## src/rtl/vga_layer_compositor.sv

```systemverilog
// VGA raster timing generator with a fixed-priority layer compositor.
// Sync, data-enable and colour outputs are delay-matched to the pixel
// sources, which answer a raster coordinate SRC_LATENCY clocks after it is
// presented on pix_x_o/pix_y_o.
module vga_layer_compositor #(
  parameter int H_ACTIVE    = 640,
  parameter int H_FP        = 16,
  parameter int H_SYNC      = 96,
  parameter int H_BP        = 48,
  parameter int V_ACTIVE    = 480,
  parameter int V_FP        = 10,
  parameter int V_SYNC      = 2,
  parameter int V_BP        = 33,
  parameter int HS_POL      = 0,
  parameter int VS_POL      = 0,
  parameter int PIX_WIDTH   = 12,
  parameter int COLOR_W     = 8,
  parameter int LAYERS      = 2,
  parameter int SRC_LATENCY = 1
) (
  input  logic                          clk_i,
  input  logic                          rst_n_i,
  output logic [PIX_WIDTH-1:0]          pix_x_o,
  output logic [PIX_WIDTH-1:0]          pix_y_o,
  output logic                          pix_active_o,
  output logic                          frame_start_o,
  output logic                          line_start_o,
  input  logic [LAYERS*3*COLOR_W-1:0]   layer_rgb_i,
  input  logic [LAYERS-1:0]             layer_en_i,
  input  logic [LAYERS-1:0]             layer_mask_i,
  input  logic [3*COLOR_W-1:0]          bg_rgb_i,
  output logic                          vga_hs_o,
  output logic                          vga_vs_o,
  output logic                          vga_de_o,
  output logic [COLOR_W-1:0]            vga_r_o,
  output logic [COLOR_W-1:0]            vga_g_o,
  output logic [COLOR_W-1:0]            vga_b_o
);

  localparam int H_TOTAL = H_ACTIVE + H_FP + H_SYNC + H_BP;
  localparam int V_TOTAL = V_ACTIVE + V_FP + V_SYNC + V_BP;
  localparam int CW      = 3 * COLOR_W;

  logic [PIX_WIDTH-1:0] h_cnt;
  logic [PIX_WIDTH-1:0] v_cnt;
  logic                 raw_hs;
  logic                 raw_vs;
  logic                 raw_active;
  logic [2:0]           raw_vec;
  logic [2:0]           dly_vec;
  logic [CW-1:0]        sel_rgb;
  logic                 hs_q;
  logic                 vs_q;
  logic                 de_q;
  logic [CW-1:0]        rgb_q;

  // Raster counters: x advances every clock, y advances on each line wrap
  always_ff @(posedge clk_i or negedge rst_n_i) begin
    if (!rst_n_i) begin
      h_cnt <= '0;
      v_cnt <= '0;
    end else if (h_cnt == PIX_WIDTH'(H_TOTAL - 1)) begin
      h_cnt <= '0;
      if (v_cnt == PIX_WIDTH'(V_TOTAL - 1)) begin
        v_cnt <= '0;
      end else begin
        v_cnt <= v_cnt + PIX_WIDTH'(1);
      end
    end else begin
      h_cnt <= h_cnt + PIX_WIDTH'(1);
    end
  end

  // Segment decode of the current count; sync flags are polarity-free here
  assign raw_active = (h_cnt < PIX_WIDTH'(H_ACTIVE)) && (v_cnt < PIX_WIDTH'(V_ACTIVE));
  assign raw_hs     = (h_cnt >= PIX_WIDTH'(H_ACTIVE + H_FP)) &&
                      (h_cnt <  PIX_WIDTH'(H_ACTIVE + H_FP + H_SYNC));
  assign raw_vs     = (v_cnt >= PIX_WIDTH'(V_ACTIVE + V_FP)) &&
                      (v_cnt <  PIX_WIDTH'(V_ACTIVE + V_FP + V_SYNC));
  assign raw_vec    = {raw_hs, raw_vs, raw_active};

  assign pix_x_o       = h_cnt;
  assign pix_y_o       = v_cnt;
  assign pix_active_o  = raw_active;
  assign line_start_o  = (h_cnt == '0);
  assign frame_start_o = (h_cnt == '0) && (v_cnt == '0);

  generate
    if (SRC_LATENCY == 0) begin : g_no_dly
      assign dly_vec = raw_vec;
    end else begin : g_dly
      logic [2:0] stage [SRC_LATENCY];

      // Timing delay line; clears to "no sync, blanked" so no false pulses after reset
      always_ff @(posedge clk_i or negedge rst_n_i) begin
        if (!rst_n_i) begin
          for (int i = 0; i < SRC_LATENCY; i++) stage[i] <= '0;
        end else begin
          stage[0] <= raw_vec;
          for (int i = 1; i < SRC_LATENCY; i++) stage[i] <= stage[i-1];
        end
      end

      assign dly_vec = stage[SRC_LATENCY-1];
    end
  endgenerate

  // Fixed-priority merge: the highest visible layer wins, else the background
  always_comb begin
    sel_rgb = bg_rgb_i;
    for (int k = 0; k < LAYERS; k++) begin
      if (layer_en_i[k] && layer_mask_i[k]) sel_rgb = layer_rgb_i[k*CW +: CW];
    end
  end

  // Output stage: register colour with the delayed timing, blanking outside the active area
  always_ff @(posedge clk_i or negedge rst_n_i) begin
    if (!rst_n_i) begin
      hs_q  <= 1'b0;
      vs_q  <= 1'b0;
      de_q  <= 1'b0;
      rgb_q <= '0;
    end else begin
      hs_q  <= dly_vec[2];
      vs_q  <= dly_vec[1];
      de_q  <= dly_vec[0];
      rgb_q <= dly_vec[0] ? sel_rgb : '0;
    end
  end

  assign vga_hs_o = (HS_POL != 0) ? hs_q : ~hs_q;
  assign vga_vs_o = (VS_POL != 0) ? vs_q : ~vs_q;
  assign vga_de_o = de_q;
  assign vga_r_o  = rgb_q[CW-1 -: COLOR_W];
  assign vga_g_o  = rgb_q[2*COLOR_W-1 -: COLOR_W];
  assign vga_b_o  = rgb_q[COLOR_W-1:0];

endmodule

```

## config.mk

```make
export PLATFORM = ihp-sg13g2
export DESIGN_NAME = vga_layer_compositor
export DESIGN_NICKNAME = d
export VERILOG_FILES = /design/src/rtl/vga_layer_compositor.sv
export SDC_FILE = /design/constraint.sdc
export NUM_CORES = 1
export LEC_CHECK = 0
export BUFFER_PORTS_ARGS = -buffer_cell sg13g2_buf_4
export CAP_MARGIN = 30
export CELL_PAD_IN_SITES_DETAIL_PLACEMENT = 1
export CELL_PAD_IN_SITES_GLOBAL_PLACEMENT = 1
export CORE_MARGIN = 24
export CORE_UTILIZATION = 25
export DETAILED_ROUTE_END_ITERATION = 8
export GPL_ROUTABILITY_DRIVEN = 0
export PLACE_DENSITY_LB_ADDON = 0.1
export SLEW_MARGIN = 15
export SYNTH_ARGS = -nofsm -noshare
export SYNTH_HDL_FRONTEND = slang
export SYNTH_SLANG_ARGS = --single-unit
```

## constraint.sdc

```tcl
create_clock -name clk_i -period 1.51 [get_ports clk_i]
set_clock_uncertainty 0.2 [all_clocks]
set_input_delay 0.0755 -clock clk_i [delete_from_list [all_inputs] [get_ports clk_i]]
set_output_delay 0.0755 -clock clk_i [all_outputs]
set_load 0.03 [all_outputs]
```

==> summary.md, run 1 <==
| Metric | Value |
|---|---|
| Hold WS | between 0.07 and 0.08 ns |
| Mean Syn Cell Area | 20.6 um2 |
| Critical Path RT | between 1 and 1.5 ns |
| Starting density of the core | approximately a quarter |
| CTS tree | done |
| Crit-path max FO | 8 |
| Standard-cell row count | 36 |
| Min-Delay Path Depth | 4 |
| Combinational family with the most area after synthesis | simple AND/OR/NAND/NOR gates |
| Mux cell area share after synthesis | 17.8% |
| Reg clk slew, reported paths | approximately 0.030 ns |
| Initial DRC count | 68 |
| Yosys warns | 1 |
| GR Util Metal4 | 0% |
| GR Util Metal3 | 8.70% |
| MaxCap Viol Count | 0 |
| Final Hold Viols | 0 |
| Post-route setup TNS | 0 ns |
| Worst reg2reg setup slack | 0.13 ns |
| Drt first pass iters | 4 |
| Commonest non-fill, non-tap cell in the layout | buf_4 |
| Total gr overflow | 0 |
| Wirelength, routed | 13900 um |
| Mapped Cells | about 240 |
| Xor and xnor area share after synthesis | 5.65% |
| Post-CTS Setup Bufs | 0 |
| Post-Route Utilization | around 40% |
| CTS buffer count | 9 |
| Antenna violations before repair | 0 |
| Simple-gate share of the synthesized area | 17.9% |
| Total Power | ~3.2 mW |
| Final ANT Viol Nets | 0 |
| Syn nets | approximately 320 |
| Via density per instance | 5.39 |
| Global-route Metal2 utilization | 13.3% |
| I/O pin total | roughly 130 |
| Clk sink count | between 50 and 60 |
| Pwr/cell area | 418 nW/um2 |
| Slew Limit Fails | 0 |
| Area Growth Syn to Fin | 56.6% |
| Clock tree buffer depth | 2 |
| Critical path class | reg -> out |
| Vias in the first global route | 2699 |
| Die area | 35300 um2 |
| Leakage power | 743 nW |
| Status | complete, no violations |
| Post-layout net count | 508 |
| Hold/Removal Path Class | in -> reg |
| Post-layout instance count excluding filler cells | 430 |
| Max-fanout violation count | 0 |
| Slew @ Worst Pin | 0.296 ns |
| Max Freq | 0.714 GHz |
| Port-buffer cells | around 130 |
| Yosys cell types | 26 |
| Placed Cells | 392 |
| Peak supply drop | 8.23 mV |
| RSZ-0062 raised after global routing | false |
| Worst EP arrival | 1.12 ns |
| Share of cells above drive strength 1 | 35.8% |
| Worst r2r path cells | 5 |
| CTS H-tree lvls | 3 |
| Compound-Gate Fraction of Synth Area | roughly 1.9% |
| Flops & latches, synth | 54 |
| Part of the cycle the worst path needs | 92.7% |
| Worst skew pair latency | 0.18 ns |
| Max-slew headroom | 88.2% |
| Post-DP HPWL | 11700 um |
| Root buffer cell | buf_8 |
| Grt peak-use layer | Metal2 |
| Die Y-Extent | roughly 190 um |
| GRT Total Usage | 5.38% |
| Crit end category | primary output |
| Tmin final | 1.40 ns |
| Tap cells | 0 |
| First-pass GRT wire length | 20700 um |
| Largest net degree at the start of global routing | 9 |
| Seq/Total Area, Yosys | between 50% and 60% |
| N_diodes | 0 |
| Die span in x | 188 um |
| WL/cell | 32.3 um |
| Drt drc | 0 |
| Element type at the critical path start | flip-flop |
| Setup violators final | 0 |
| Most frequent cells in the layout | buf_4, dfrbpq_1, mux2_1 |
| Vias | 2317 |
| Core outline area | 19000 um2 |
| Post-Syn Area | 4880 um2 |
[worst paths after layout]
check,start,end
max,pix_x_o[6]$_DFF_PN0_,frame_start_o
min,bg_rgb_i[5],rgb_q[5]$_DFF_PN0_
max reg2reg,pix_x_o[3]$_DFF_PN0_,pix_y_o[9]$_DFFE_PN0P_
min reg2reg,pix_y_o[8]$_DFFE_PN0P_,pix_y_o[8]$_DFFE_PN0P_
max in group asynchronous,rst_n_i,rgb_q[10]$_DFF_PN0_
min in group asynchronous,rst_n_i,pix_y_o[2]$_DFFE_PN0P_
[state kept, by name, summed over array words and instances, names as in the netlist]
name and flops:
pix_y_o 12, vs_q 1, hs_q 1, pix_x_o 12, vga_de_o 1, dly_vec 3
rgb_q 24
[stage by stage]
step                worst slack (ns)  cell area, um2
CTS                         0.000948            7620
detailed placement            0.0972            6950
finish                         0.110            7650
global route                 0.00240            7650
global placement               0.118            6950
floorplan                     0.0165            4880
[power by group]
part | internal, mW | switching, mW
logic | 0.277 | 0.161
registers | 1.97 | 0.0112
clock network | 0.443 | 0.339
[worst max-delay path, cell delays in order (launching register included)]
cell	delay, ns
dfrbpq_1	0.17
buf_1	0.15
nor4_2	0.19
and4_1	0.22
and2_1	0.11
buf_4	0.11
[logic make-up (layout without fill, tap and decap cells)]
kind of cell           Yosys count  count (layout)
XOR/XNOR                        19              19
AO/OA/AOI/OAI                   10              10
multiplexers                    48              48
flip-flops                      54              54
AND/OR/NAND/NOR                 90              90
buffers and inverters           16             209
[repair_timing]
item,CTS,global route
hold endpoints to repair,30,0
setup endpoints to repair,0,6
hold buffers,27,0
resized for setup,0,6
[metal layers]
layer	wire, um	vias to the layer above
Metal1	-	1261
Metal2	7420	1046
Metal4	56	0
Metal5	0	-
Metal3	6400	10
[final cells by class]
class | instances | area (um2)
multi-input combinational | 167 | 2150
clock buffer | 9 | 212
clock inverter | 2 | 10.9
sequential | 54 | 2650
inverter | 6 | 32.7
timing repair buffer | 192 | 2600
fill | 1273 | 11400
[Yosys cell counts]
| cell type | instances | area [um2] |
|---|---|---|
| nor3_1 | 6 | 54.4 |
| nand3_1 | 11 | 99.8 |
| a21oi_1 | 3 | 27.2 |
| or4_1 | 2 | 29.0 |
| buf_8 | 1 | 23.6 |
| nand3b_1 | 1 | 12.7 |
| nor2_1 | 5 | 36.3 |
| dfrbpq_1 | 54 | 2650 |
| o21ai_1 | 7 | 63.5 |
| buf_1 | 7 | 50.8 |
| nand2_1 | 12 | 87.1 |
| mux2_1 | 48 | 871 |
| xnor2_1 | 16 | 232 |
| nor4_1 | 6 | 65.3 |
| inv_1 | 6 | 32.7 |
| xor2_1 | 3 | 43.5 |
| and3_1 | 3 | 38.1 |
| nor3_2 | 1 | 16.3 |
| and2_1 | 30 | 272 |
| nand2b_1 | 1 | 9.07 |
| buf_2 | 2 | 18.1 |
| nand4_1 | 5 | 54.4 |
| and4_1 | 4 | 58.1 |
| or3_1 | 1 | 12.7 |
| nor4_2 | 1 | 21.8 |
| or2_1 | 1 | 9.07 |
Note: power is estimated with default switching activity, not from simulation.
==> run 2: changes to the inputs <==
Settings changed: SETUP_SLACK_MARGIN set to 0.2.
==> run 2 against run 1 <==
Against the previous run:
- total power increased by 1.9%
- clock power increased by 7.2%
- non-clock buffer count increased by 21
- highest routed layer unchanged
- global-route usage increased by 0.079 points
- combinational power about the same
==> summary.md, run 2 (same netlist as run 1, synthesis figures left out) <==
| Metric | Value |
|---|---|
| Final Hold Viols | 0 (unchanged) |
| Area Growth Syn to Fin | 63.3% (was 56.6%) |
| Worst R2R Start | pix_x_o[3]$_DFF_PN0_ (unchanged) |
| Commonest non-fill, non-tap cell in the layout | buf_4 (unchanged) |
| Vias | 2380 (was 2317) |
| Peak supply drop | 10.6 mV (was 8.23 mV) |
| Part of the cycle the worst path needs | 88.0% (was 92.7%) |
| CP startpoint | pix_x_o[3]$_DFF_PN0_ (was pix_x_o[6]$_DFF_PN0_) |
| CTS H-tree lvls | 3 (unchanged) |
| Setup WS pre-CTS | 0.101 ns (was 0.0972 ns) |
| Post-DP HPWL | 11500 um (was 11700 um) |
| MaxCap Viol Count | 0 (unchanged) |
| Antenna violations before repair | 0 (unchanged) |
| WL/cell | 31.1 um (was 32.3 um) |
| Clock tree buffer depth | 2 (unchanged) |
| CTS tree | done (unchanged) |
| Via density per instance | 5.22 (was 5.39) |
| Share of cells above drive strength 1 | 40.8% (was 35.8%) |
| CP max stage cell | dfrbpq_2 (was and4_1) |
| Starting density of the core | 25.7% (unchanged) |
| Hold/Removal Path Class | in -> reg (unchanged) |
| Crit-path max FO | 8 (unchanged) |
| Drt drc | 0 (unchanged) |
| CTS buffer count | 9 (unchanged) |
| RSZ-0062 raised after global routing | true (was false) |
| Top reg by flops | rgb_q (unchanged) |
| Clk sink count | 54 (unchanged) |
| CP Cell Sequence | nand4_1, buf_4, nor4_2, buf_4, buf_1, nand3_1, xnor2_1 (was buf_1, nor4_2, and4_1, and2_1, buf_4) |
| Die Y-Extent | 188 um (unchanged) |
| Die span in x | 188 um (unchanged) |
| Slew Limit Fails | 0 (unchanged) |
| Filler instances | 1256 (was 1273) |
| Largest net degree at the start of global routing | 9 (unchanged) |
| Max Freq | 0.752 GHz (was 0.714 GHz) |
| Most frequent cells in the layout | buf_4, mux2_1, buf_1 (was buf_4, dfrbpq_1, mux2_1) |
| GRT Total Usage | 5.46% (was 5.38%) |
| Max-slew headroom | 88.9% (was 88.2%) |
| Core outline area | 19000 um2 (unchanged) |
| Port-buffer cells | 131 (unchanged) |
| Vias in the first global route | 2799 (was 2699) |
| Element type at the critical path start | flip-flop (unchanged) |
| Critical path class | reg -> reg (was reg -> out) |
| Final ANT Viol Nets | 0 (unchanged) |
| Slew @ Worst Pin | 0.279 ns (was 0.296 ns) |
| Min-delay src | bg_rgb_i[16] (was bg_rgb_i[5]) |
| Standard-cell row count | 36 (unchanged) |
| Wirelength, routed | 14200 um (was 13900 um) |
| Setup violators final | 0 (unchanged) |
| Total gr overflow | 0 (unchanged) |
| Delay of the slowest cell on the worst path | 0.19 ns (was 0.22 ns) |
| Tmin final | 1.33 ns (was 1.40 ns) |
| N_diodes | 0 (unchanged) |
| Dpl cell area | 6950 um2 (about the same) |
| Multi-input gate area | 2190 um2 (was 2150 um2) |
| Leakage power | 729 nW (was 743 nW) |
| Cell mode on critical path | buf_4 |
| I/O pin total | 132 (unchanged) |
| Max-fanout violation count | 0 (unchanged) |
| Root buffer cell | buf_8 (unchanged) |
| Final Cell Area | 7980 um2 (was 7650 um2) |
| Drt first pass iters | 4 (unchanged) |
| Pwr/cell area | 409 nW/um2 (was 418 nW/um2) |
| Total Power | 3.26 mW (was 3.20 mW) |
| Worst skew pair latency | 0.18 ns (about the same) |
| Initial DRC count | 59 (was 68) |
| Post-layout net count | 529 (was 508) |
| Tap cells | 0 (unchanged) |
| Crit end category | flip-flop (was primary output) |
| Die area | 35300 um2 (unchanged) |
| Critical Path RT | 1.37 ns (was 1.23 ns) |
| First-pass GRT wire length | 21100 um (was 20700 um) |
| Post-route setup TNS | 0 ns (unchanged) |
| Worst EP arrival | 1.19 ns (was 1.12 ns) |
| Largest register FFs | 24 (unchanged) |
| Status | complete, no violations (unchanged) |
| FF+latch area | 2670 um2 (was 2650 um2) |
| Reg clk slew, reported paths | 0.03 ns (about the same) |
| Setup ws final | 0.181 ns (was 0.110 ns) |
-- run 2: cell types whose count changed in the layout (fill, tap and decap cells not counted), moves of 2 or more --
cell      change
buf_1        +18
dfrbpq_1     -16
dfrbpq_2     +16
buf_4         +4
nor3_1        -3
nor3_2        +3
and2_1        -2
and2_2        +2
buf_2         +2
buf_8         +2
-- run 2: final cells by class --
type	count	area share (%)
clock buffer	14	3.12
clock inverter	2	0.136
inverter	6	0.409
multi-input combinational	167	27.4
sequential	54	33.5
timing repair buffer	213	35.4
-- run 2: stage by stage --
stage               std cells  hold WS (ns)  utilization, %
finish                    456        0.0730            42.0
floorplan                 237       -0.0275               -
global route              456        0.0632            42.0
detailed placement        389       -0.0134            36.6
CTS                       451        0.0609            41.4
global placement          388       -0.0132            36.5
-- run 2: layer usage --
metal	wire length (um)	GRT usage [%]	share of wire [%]	up-vias
Metal4	68	0	0.48	0
Metal5	0	0	0	-
Metal2	7520	13.2	53	1062
Metal3	6590	9.06	46	14
Metal1	-	-	-	1304
-- run 2: path summary, 6_finish.rpt --
| check | end | cells past startpoint | slack, ns |
|---|---|---|---|
| hold / removal | rgb_q[16]$_DFF_PN0_ | 4 | 0.07 |
| setup / recovery | pix_y_o[10]$_DFFE_PN0P_ | 7 | 0.18 |
| max in group asynchronous | pix_y_o[11]$_DFFE_PN0P_ | 5 | 0.33 |
| hold reg to reg | pix_y_o[11]$_DFFE_PN0P_ | 1 | 0.10 |
| min in group asynchronous | pix_x_o[11]$_DFF_PN0_ | 2 | 0.28 |
| setup reg to reg | pix_y_o[10]$_DFFE_PN0P_ | 7 | 0.18 |
-- run 2: repair_timing --
action | CTS | global route
setup buffers | 19 | 5
resized for setup | 10 | 24
gates cloned | 0 | 0
endpoints found under the hold margin | 28 | 0
hold buffers | 27 | 0
setup endpoints to repair | 16 | 29
pin swaps | 8 | 9
-- run 2: critical path, delay by kind of cell, from the launching register on --
kind                   cells  cell delay, ns
AND/OR/NAND/NOR            3            0.37
buffers and inverters      3            0.36
flip-flops                 1            0.19
XOR/XNOR                   1            0.10
-- run 2: power breakdown --
part / internal (mW) / switching (mW) / total [mW]
combinational: 0.279 / 0.161 / 0.441
clock: 0.480 / 0.357 / 0.838
sequential: 1.97 / 0.0112 / 1.98
